## config.mk

```make
export PLATFORM = ihp-sg13g2
export DESIGN_NAME = counter_8b_updown
export DESIGN_NICKNAME = d
export VERILOG_FILES = /design/src/rtl/counter_8b_updown_pkg.sv /design/src/rtl/counter_8b_updown_step.sv /design/src/rtl/counter_8b_updown.sv
export SDC_FILE = /design/constraint.sdc
export NUM_CORES = 1
export LEC_CHECK = 0
export BUFFER_PORTS_ARGS = -buffer_cell sg13g2_buf_2
export CAP_MARGIN = 15
export CORE_AREA = 30 30 93 96
export CTS_BUF_LIST = sg13g2_buf_4 sg13g2_buf_8 sg13g2_buf_16
export DETAILED_ROUTE_END_ITERATION = 7
export DIE_AREA = 0 0 123 126
export SYNTH_ARGS = -nofsm -noshare
export SYNTH_HDL_FRONTEND = slang
export SYNTH_HIERARCHICAL = 1
export SYNTH_SLANG_ARGS = --single-unit
```

## constraint.sdc

```tcl
create_clock -name clk -period 1.05 [get_ports clk]
set_input_delay 0.1575 -clock clk [delete_from_list [all_inputs] [get_ports clk]]
set_output_delay 0.1575 -clock clk [all_outputs]
set_load 0.02 [all_outputs]
```

## src/rtl/counter_8b_updown_pkg.sv

```systemverilog
// -----------------------------------------------------------------------------
// counter_pkg
// Shared constants for the up/down counter slice.
//   CNT_WIDTH  : default counter width
//   DIR_UP     : dir level selecting +1
//   DIR_DOWN   : dir level selecting -1
//   RST_ACTIVE : rst level that clears the count
// -----------------------------------------------------------------------------
package counter_pkg;

    localparam int   CNT_WIDTH  = 8;
    localparam logic DIR_UP     = 1'b1;
    localparam logic DIR_DOWN   = 1'b0;
    localparam logic RST_ACTIVE = 1'b0;

endpackage : counter_pkg

```

## src/rtl/counter_8b_updown_step.sv

```systemverilog
// -----------------------------------------------------------------------------
// updown_step
// Combinational WIDTH-bit +/-1 unit, wrapping modulo 2^WIDTH.
//   value_i : current value
//   dir_i   : 1 = increment, 0 = decrement
//   next_o  : value_i +/- 1, truncated to WIDTH bits
// -----------------------------------------------------------------------------
module updown_step
    import counter_pkg::*;
#(
    parameter int WIDTH = CNT_WIDTH
) (
    input  logic [WIDTH-1:0] value_i,
    input  logic             dir_i,
    output logic [WIDTH-1:0] next_o
);

    // Increment or decrement; truncation to WIDTH bits provides the wrap.
    always_comb begin
        next_o = value_i;
        if (dir_i == DIR_UP) begin
            next_o = value_i + WIDTH'(1);
        end else begin
            next_o = value_i - WIDTH'(1);
        end
    end

endmodule : updown_step

```

## src/rtl/counter_8b_updown.sv

```systemverilog
// -----------------------------------------------------------------------------
// counter_8b_updown
// Free-running WIDTH-bit binary up/down counter with synchronous active-low
// reset. Each rising clk edge clears the count (rst low) or moves it one
// step in the direction given by dir, wrapping modulo 2^WIDTH.
//   count : current value, driven straight from the register
//   clk   : clock, rising-edge active
//   rst   : synchronous reset, active low
//   dir   : 1 = count up, 0 = count down
// -----------------------------------------------------------------------------
module counter_8b_updown
    import counter_pkg::*;
#(
    parameter int WIDTH = CNT_WIDTH
) (
    output logic [WIDTH-1:0] count,
    input  logic             clk,
    input  logic             rst,
    input  logic             dir
);

    logic [WIDTH-1:0] count_q;
    logic [WIDTH-1:0] count_d;

    updown_step #(
        .WIDTH (WIDTH)
    ) u_step (
        .value_i (count_q),
        .dir_i   (dir),
        .next_o  (count_d)
    );

    // Count register; reset takes priority over the step.
    always_ff @(posedge clk) begin
        if (rst == RST_ACTIVE) begin
            count_q <= '0;
        end else begin
            count_q <= count_d;
        end
    end

    assign count = count_q;

endmodule : counter_8b_updown

```

==> metrics.md, run 1 <==
| Metric | Value |
|---|---|
| Status | `finished clean` |
| Worst min-delay path category | `input port to flip-flop` |
| Worst-case clock buffer depth | `2` |
| Post-CTS Setup Inserts | `0` |
| Synthesized area per cell | `between 15 and 20 µm²` |
| Post-synthesis mux area share | `2.33%` |
| CP Data Required Time | `1.10 ns` |
| Critical-path top delay cell | `nor4_2` |
| PortBufs | `10` |
| Max incr delay on CP | `0.25 ns` |
| Die area | `roughly 15000 µm²` |
| Final setup vio count | `0` |
| Worst-Skew Late Latency | `about 0.16 ns` |
| Nets | `68` |
| Combinational cell fraction of total power | `between 20% and 30%` |
| PD cells | `892 nW/µm²` |
| Die Y | `~130 µm` |
| Routed vias/inst | `just over 5` |
| Fmax | `1.07 GHz` |
| First-pass GRT wire length | `~2200 µm` |
| Rel. slew slack | `~91%` |
| Ys Warns | `4` |
| Final antenna-violating net count | `0` |
| Metal3 Wirelength | `about 680 µm` |
| Fin crit share | `between 80% and 90%` |
| CP bufs+invs | `0` |
| Core ar. | `4010 µm²` |
| Post-synthesis compound-gate area fraction | `around 5.6%` |
| Crit Reg-Reg Startpoint | `count[0]` |
| Post-synthesis sequential area ratio | `between 50% and 60%` |
| Area contributors post-synth | `dfrbpq_1, xnor2_1, and2_1` |
| Synth Register Bits | `8` |
| Clk pin slew, worst setup/hold paths | `around 0.030 ns` |
| Element type at the critical path start | `flip-flop` |
| Final min period | `about 0.93 ns` |
| Layout Skew | `0.000500 ns` |
| Leak | `between 150 and 200 nW` |
| # Taps | `0` |
| Vias in the first global route | `roughly 340` |
| Starting Density | `approximately a fifth` |
| Worst-path maximum fanout | `5` |
| CP Data Arrival Time | `roughly 1 ns` |
| CTS buffer count | `3` |
| Total global-route track usage | `1.35%` |
| DR WL/cell | `21.7 µm` |
| Top-Level Pins | `11` |
| Residual DRC | `0` |
| Drt first pass iters | `3` |
| P_int | `0.675 mW` |
| DR iter-0 viols | `8` |
| Total Power | `around 0.87 mW` |
| Clock Sinks | `8` |
| Post-CTS sizing | `0` |
| Setup TNS | `0 ns` |
| Hold_buf cts | `0` |
| Row count | `17` |
| Die extent in x | `between 100 and 150 µm` |
| Crit path max-delay family | `simple AND/OR/NAND/NOR gates` |
| Slew of the pin with the lowest slew margin | `0.234 ns` |
| Maximum VDD drop | `around 0.0043 V` |
| Layout cell share with drive strength beyond 1 | `23.8%` |
| Crit path from | `count[0]` |
| Combinational family with the most area after synthesis | `simple AND/OR/NAND/NOR gates` |
| Max Cap Viol | `0` |
| Area grow syn2layout | `24.7%` |
| Synth area leader | `dfrbpq_1` |
| H-tree Lvls | `1` |
| Placed cells | `60` |
| Distinct cells, synth | `15` |
| Unrepaired setup endpoints after global routing | `no` |
| CP Class | `flip-flop to flip-flop` |
| Vias | `between 300 and 400` |
| Ant. Diodes | `0` |
| Non-filler instance count after layout | `between 60 and 70` |
| NetSw | `between 0.15 and 0.2 mW` |
| Slew Limit Fails | `0` |
| Final-report hold violation count | `0` |
| Overflow after GRT | `0` |
| Max reg flops | `8` |
| Hold Crit Start | `rst` |
| Sw Ratio | `22.1%` |
| CP endpoint kind | `flip-flop` |
| Synth top area share | `50.2%` |
| Post-synthesis simple-gate area fraction | `roughly a quarter` |
| Antenna violations before repair | `0` |
| Commonest non-fill, non-tap cells in the layout | `and2_1, buf_2, dfrbpq_1, tiehi, xnor2_1` |
| Cell Chain, Critical Path | `nor4_2 > mux2_1 > xor2_1 > and2_1` |
| Largest net degree at the start of global routing | `9` |
| Mapped cell area | `between 700 and 800 µm²` |
| Total Routed Length | `around 1400 µm` |
| Post-Syn Instances | `42` |
| Sequential Power Share | `59.6%` |
| Max-fanout violation count | `0` |
| Routed wl Metal4 | `6 µm` |
| Xor-xnor portion of the synthesized cell area | `14.9%` |
| Wl on Metal2 | `684 µm` |
| GPL Wtd Cong | `roughly 0.49` |
| Clock share of power | `19.4%` |
| Clk root buf | `buf_4` |
| TritonCTS clock tree | `built` |
==> cells in the mapped netlist, drive strengths merged <==
| cell | instances |
|---|---|
| and3 | 1 |
| mux2 | 1 |
| nor4 | 2 |
| nor3 | 1 |
| nor2 | 3 |
| tiehi | 1 |
| a22oi | 4 |
| inv | 1 |
| dfrbpq | 8 |
| xor2 | 1 |
| and4 | 2 |
| and2 | 10 |
| xnor2 | 7 |
==> worst paths after layout <==
| check | to | slack, ns | cells after the start |
|---|---|---|---|
| setup reg to reg | count[4] | 0.12 | 4 |
| hold reg to reg | count[7] | 0.35 | 2 |
| hold / removal | count[5] | 0.20 | 2 |
| setup / recovery | count[4] | 0.12 | 4 |
==> per-layer routing <==
metal,share of wire (%),global-route usage [%],vias up
Metal5,0,0,-
Metal2,50,2.78,126
Metal4,0.44,0,0
Metal3,50,2.61,4
Metal1,-,-,189
==> layout make-up <==
cell class	count	area (µm²)
Timing Repair Buffer	11	98.0
Sequential cell	8	392
Tie cell	8	58.1
Multi-Input combinational cell	32	376
Clock buffer	3	43.5
Inverter	1	5.44
Fill cell	283	3040
==> cells by family after synthesis <==
kind of cell / Yosys count
AOI/OAI and AO/OA: 4
xor gates and xnor gates: 8
buffers and inverters: 1
DFF: 8
muxes: 1
other: 1
and+or+nand+nor: 19
==> metrics by stage <==
step                      area [µm²]  hold WS (ns)  worst slack (ns)  utilization, %
after global placement           929         0.348            0.0987            23.2
after detailed placement         929         0.345            0.0883            23.2
final                            973         0.200             0.115            24.3
after CTS                        973         0.201             0.113            24.3
after global routing             973         0.198            0.0357            24.3
after floorplan                  831         0.244             0.137               -
==> power by group through the flow <==
stage / clock network (mW) / logic (mW) / registers, mW
after floorplan: 0 / 0.0966 / 0.544
after global placement: 0 / 0.185 / 0.520
after detailed placement: 0 / 0.187 / 0.523
after CTS: 0.175 / 0.187 / 0.519
after global routing: 0.189 / 0.205 / 0.525
final: 0.168 / 0.182 / 0.517
(Power assumes the default switching activity.)
==> run 2: changes to the inputs <==
--- a/config.mk
+++ b/config.mk
@@ -11,6 +11,7 @@
 export CTS_BUF_LIST = sg13g2_buf_4 sg13g2_buf_8 sg13g2_buf_16
 export DETAILED_ROUTE_END_ITERATION = 7
 export DIE_AREA = 0 0 123 126
+export PLACE_DENSITY = 0.47
 export SYNTH_ARGS = -nofsm -noshare
 export SYNTH_HDL_FRONTEND = slang
 export SYNTH_HIERARCHICAL = 1
==> metrics.md, run 2 (synthesis results as in run 1) <==
| Metric | Value |
|---|---|
| Total Routed Length | `around 1400 µm` |
| PortBufs | `10` |
| CTS buffer count | `3` |
| HPWL Detailed | `roughly 1100 µm` |
| CP Data Required Time | `approximately 1.1 ns` |
| Status | `finished clean` |
| TritonCTS clock tree | `built` |
| Fin crit share | `between 80% and 90%` |
| CP endpoint kind | `flip-flop` |
| DR iter-0 viols | `6` |
| Die extent in x | `between 100 and 150 µm` |
| Final min period | `between 0.9 and 1 ns` |
| Core ar. | `around 4000 µm²` |
| Worst-case clock buffer depth | `2` |
| Max incr delay on CP | `0.26 ns` |
| Antenna violations before repair | `0` |
| GR peak layer | `Metal3` |
| GPL Wtd Cong | `0.488` |
| Hold_buf cts | `0` |
| Fillers | `about 290` |
| Placed cells | `60` |
| Hold Crit Start | `rst` |
| Vias | `between 300 and 400` |
| Post-CTS Setup Inserts | `0` |
| R2R Setup Slk | `roughly 0.11 ns` |
| Largest net degree at the start of global routing | `9` |
| Post-route cell area | `between 900 and 1000 µm²` |
| Reg2Reg Capture Point | `count[4]` |
| Element type at the critical path start | `flip-flop` |
| Slew Limit Fails | `0` |
| First-pass GRT wire length | `~2200 µm` |
| Die area | `between 15000 and 20000 µm²` |
| Max-fanout violation count | `0` |
| Reg2reg path depth | `4` |
| # Taps | `0` |
| Nets | `68` |
| Layout cell share with drive strength beyond 1 | `23.8%` |
| Starting Density | `19.5%` |
| Area after DPL | `approximately 930 µm²` |
| Worst hold margin | `around 0.2 ns` |
| CP Data Arrival Time | `around 1 ns` |
| Commonest non-fill, non-tap cells in the layout | `and2_1, buf_2, dfrbpq_1, tiehi, xnor2_1` |
| Ant. Diodes | `0` |
| Residual DRC | `0` |
| Hold Path Sink | `count[1]` |
| Area grow syn2layout | `24.7%` |
| Fmax | `approximately 1.1 GHz` |
| Vias in the first global route | `about 360` |
| Final Util | `24.3%` |
| Slew of the pin with the lowest slew margin | `about 0.24 ns` |
| Final-report hold violation count | `0` |
| Non-filler instance count after layout | `63` |
| Drt first pass iters | `2` |
| Pre-CTS setup slack | `around 0.083 ns` |
| Clk root buf | `buf_4` |
| Row count | `17` |
| Unrepaired setup endpoints after global routing | `no` |
| Grt Metal2 use | `under 10%` |
| Crit Reg-Reg Startpoint | `count[0]` |
| Rel. slew slack | `90.5%` |
| Worst-Skew Late Latency | `about 0.16 ns` |
| Overflow after GRT | `0` |
| Routed vias/inst | `4.97` |
| H-tree Lvls | `1` |
| Clock Sinks | `8` |
| Die Y | `126 µm` |
| Total Power | `0.869 mW` |
| Final setup margin | `between 0.1 and 0.15 ns` |
| Total global-route track usage | `between 1 and 1.5%` |
| Metal4 Usage GRT | `0%` |
| CP Class | `flip-flop to flip-flop` |
| Maximum VDD drop | `0.00234 V` |
| Global routing Metal3 resource utilization | `3.02%` |
| Post-CTS sizing | `0` |
| Cell Chain, Critical Path | `nor4_2 > mux2_1 > xor2_1 > and2_1` |
| PD cells | `between 800 and 900 nW/µm²` |
| Min-Delay Path Depth | `2` |
| Worst-path maximum fanout | `5` |
| Max reg flops | `8` |
| Leak | `around 190 nW` |
| Top-Level Pins | `11` |
| Worst min-delay path category | `input port to flip-flop` |
| Final setup vio count | `0` |
| Final antenna-violating net count | `0` |
| Critical-path top delay cell | `nor4_2` |
| Setup TNS | `0 ns` |
| Layout Skew | `about 0.00015 ns` |
| DR WL/cell | `around 22 µm` |
| Clk pin slew, worst setup/hold paths | `around 0.03 ns` |
| Max Cap Viol | `0` |
run 2: cell counts in the layout (fill, tap and decap cells not counted):
No cell type changed its count.
run 2: area by class of cell:
type                    count  area [µm²]  share of cell area, %
multi-input cells          32         376                   38.6
tie cells                   8        58.1                   5.97
repair buffers             11        98.0                   10.1
inverters                   1        5.44                  0.560
flip-flops and latches      8         392                   40.3
clock buffers               3        43.5                   4.48
run 2: report_power, final:
group / internal [mW] / total (mW) / switching (mW)
registers: 0.478 / 0.519 / 0.0418
clock network: 0.104 / 0.169 / 0.0650
logic: 0.0934 / 0.180 / 0.0862
run 2: worst max path at each step:
stage | startpoint | end | slack (ns)
after floorplan | count[1] | count[4] | 0.14
after global placement | dir | count[4] | 0.1
after detailed placement | dir | count[4] | 0.08
after CTS | count[0] | count[4] | 0.11
after global routing | count[0] | count[4] | 0.05
final | count[0] | count[4] | 0.11
run 2: worst max-delay path, delay by kind of cell (launching register included):
kind | cells | cell delay (ns)
mux | 1 | 0.17
simple gates | 2 | 0.35
flops | 1 | 0.21
xor+xnor | 1 | 0.10
run 2: routing by layer:
layer	vias up	wire length [µm]
Metal5	-	0
Metal4	0	0
Metal3	0	734
Metal2	127	624
Metal1	186	-
==> run 3: changes to the inputs <==
--- a/config.mk
+++ b/config.mk
@@ -11,6 +11,7 @@
 export CTS_BUF_LIST = sg13g2_buf_4 sg13g2_buf_8 sg13g2_buf_16
 export DETAILED_ROUTE_END_ITERATION = 7
 export DIE_AREA = 0 0 123 126
+export GPL_TIMING_DRIVEN = 0
 export PLACE_DENSITY = 0.47
 export SYNTH_ARGS = -nofsm -noshare
 export SYNTH_HDL_FRONTEND = slang
==> metrics.md, run 3 (synthesis results as in run 1) <==
| Metric | Value |
|---|---|
| Layout cell share with drive strength beyond 1 | `between 20% and 30%` |
| Die Y | `between 100 and 150 µm` |
| CP Class | `flip-flop to flip-flop` |
| Setup TNS | `0 ns` |
| Leak | `190 nW` |
| Placed cells | `60` |
| Total Power | `approximately 0.87 mW` |
| Clk root buf | `buf_4` |
| Residual DRC | `0` |
| Fin crit share | `between 90% and 100%` |
| Drt first pass iters | `2` |
| Fmax | `roughly 1.1 GHz` |
| TritonCTS clock tree | `built` |
| CTS buffer count | `3` |
| # Taps | `0` |
| Largest net degree at the start of global routing | `9` |
| Pre-CTS setup slack | `around 0.067 ns` |
| Row count | `17` |
| CP Data Arrival Time | `1.00 ns` |
| H-tree Lvls | `1` |
| Final-report hold violation count | `0` |
| PortBufs | `10` |
| Unrepaired setup endpoints after global routing | `no` |
| Final setup vio count | `0` |
| Routed wl Metal4 | `2 µm` |
| Max-fanout violation count | `0` |
| Vias | `approximately 310` |
| DR iter-0 viols | `14` |
| First-pass GRT wire length | `between 2000 and 2500 µm` |
| Antenna violations before repair | `0` |
| Vias in the first global route | `roughly 350` |
| Post-CTS Setup Inserts | `0` |
| Maximum VDD drop | `roughly 0.0066 V` |
| Worst min-delay path category | `input port to flip-flop` |
| Starting Density | `between 15 and 20%` |
| Total global-route track usage | `under 10%` |
| Max reg flops | `8` |
| Final setup margin | `about 0.10 ns` |
| Area grow syn2layout | `24.7%` |
| Clk pin slew, worst setup/hold paths | `0.03 ns` |
| Total Routed Length | `1450 µm` |
| Hold_buf cts | `0` |
| Post-CTS sizing | `0` |
| Status | `finished clean` |
| Commonest non-fill, non-tap cells in the layout | `and2_1, buf_2, dfrbpq_1, tiehi, xnor2_1` |
| Element type at the critical path start | `flip-flop` |
| PD cells | `between 800 and 900 nW/µm²` |
| Non-filler instance count after layout | `63` |
| Core ar. | `~4000 µm²` |
| CP endpoint kind | `flip-flop` |
| Worst-path maximum fanout | `5` |
| Overflow after GRT | `0` |
| Metal3 Wirelength | `between 700 and 800 µm` |
| Rel. slew slack | `90.1%` |
| Nets | `68` |
| Slew of the pin with the lowest slew margin | `roughly 0.25 ns` |
| Worst-Skew Late Latency | `0.16 ns` |
| GPL Wtd Cong | `0.488` |
| Layout Skew | `0.00102 ns` |
| Slew Limit Fails | `0` |
| Clock Sinks | `8` |
| Final antenna-violating net count | `0` |
| Ant. Diodes | `0` |
| DR WL/cell | `around 23 µm` |
| CP Data Required Time | `1.10 ns` |
| Routed vias/inst | `approximately 4.9` |
| Max Cap Viol | `0` |
| Die extent in x | `about 120 µm` |
| Die area | `around 15000 µm²` |
| Final min period | `~0.95 ns` |
| Worst-case clock buffer depth | `2` |
| Wl on Metal2 | `between 700 and 800 µm` |
| Top-Level Pins | `11` |
run 3: worst paths after layout:
check | from | end | slack [ns] | depth (start not counted)
setup / recovery | count[0] | count[4] | 0.10 | 4
hold / removal | rst | count[2] | 0.21 | 2
setup reg to reg | count[0] | count[4] | 0.10 | 4
hold reg to reg | count[7] | count[7] | 0.36 | 2
run 3: critical path: stages (launching register included):
cell and delay (ns):
dfrbpq_1 0.21, nor4_2 0.26, mux2_1 0.17, xor2_1 0.10, and2_1 0.09
run 3: final cells by class:
class | count | area [µm²]
Tie cell | 8 | 58.1
Multi-Input combinational cell | 32 | 376
Timing Repair Buffer | 11 | 98.0
Sequential cell | 8 | 392
Clock buffer | 3 | 43.5
Fill cell | 298 | 3040
Inverter | 1 | 5.44
run 3: stage by stage:
step                area [µm²]  util (%)  hold slack [ns]
global route               973      24.3            0.204
floorplan                  831         -            0.244
detailed placement         929      23.2            0.355
global placement           922      23.0            0.347
finish                     973      24.3            0.205
CTS                        973      24.3            0.205
run 3: routing by layer:
layer	vias to the layer above	GRT usage (%)	part of all wire, %
Metal2	120	3.08	51
Metal1	189	-	-
Metal3	2	2.86	49
Metal4	0	0	0.14
Metal5	-	0	0
run 3: power breakdown:
part           switching, mW  internal [mW]
combinational         0.0927         0.0935
sequential            0.0381          0.478
clock                 0.0669          0.104
total                  0.198          0.675
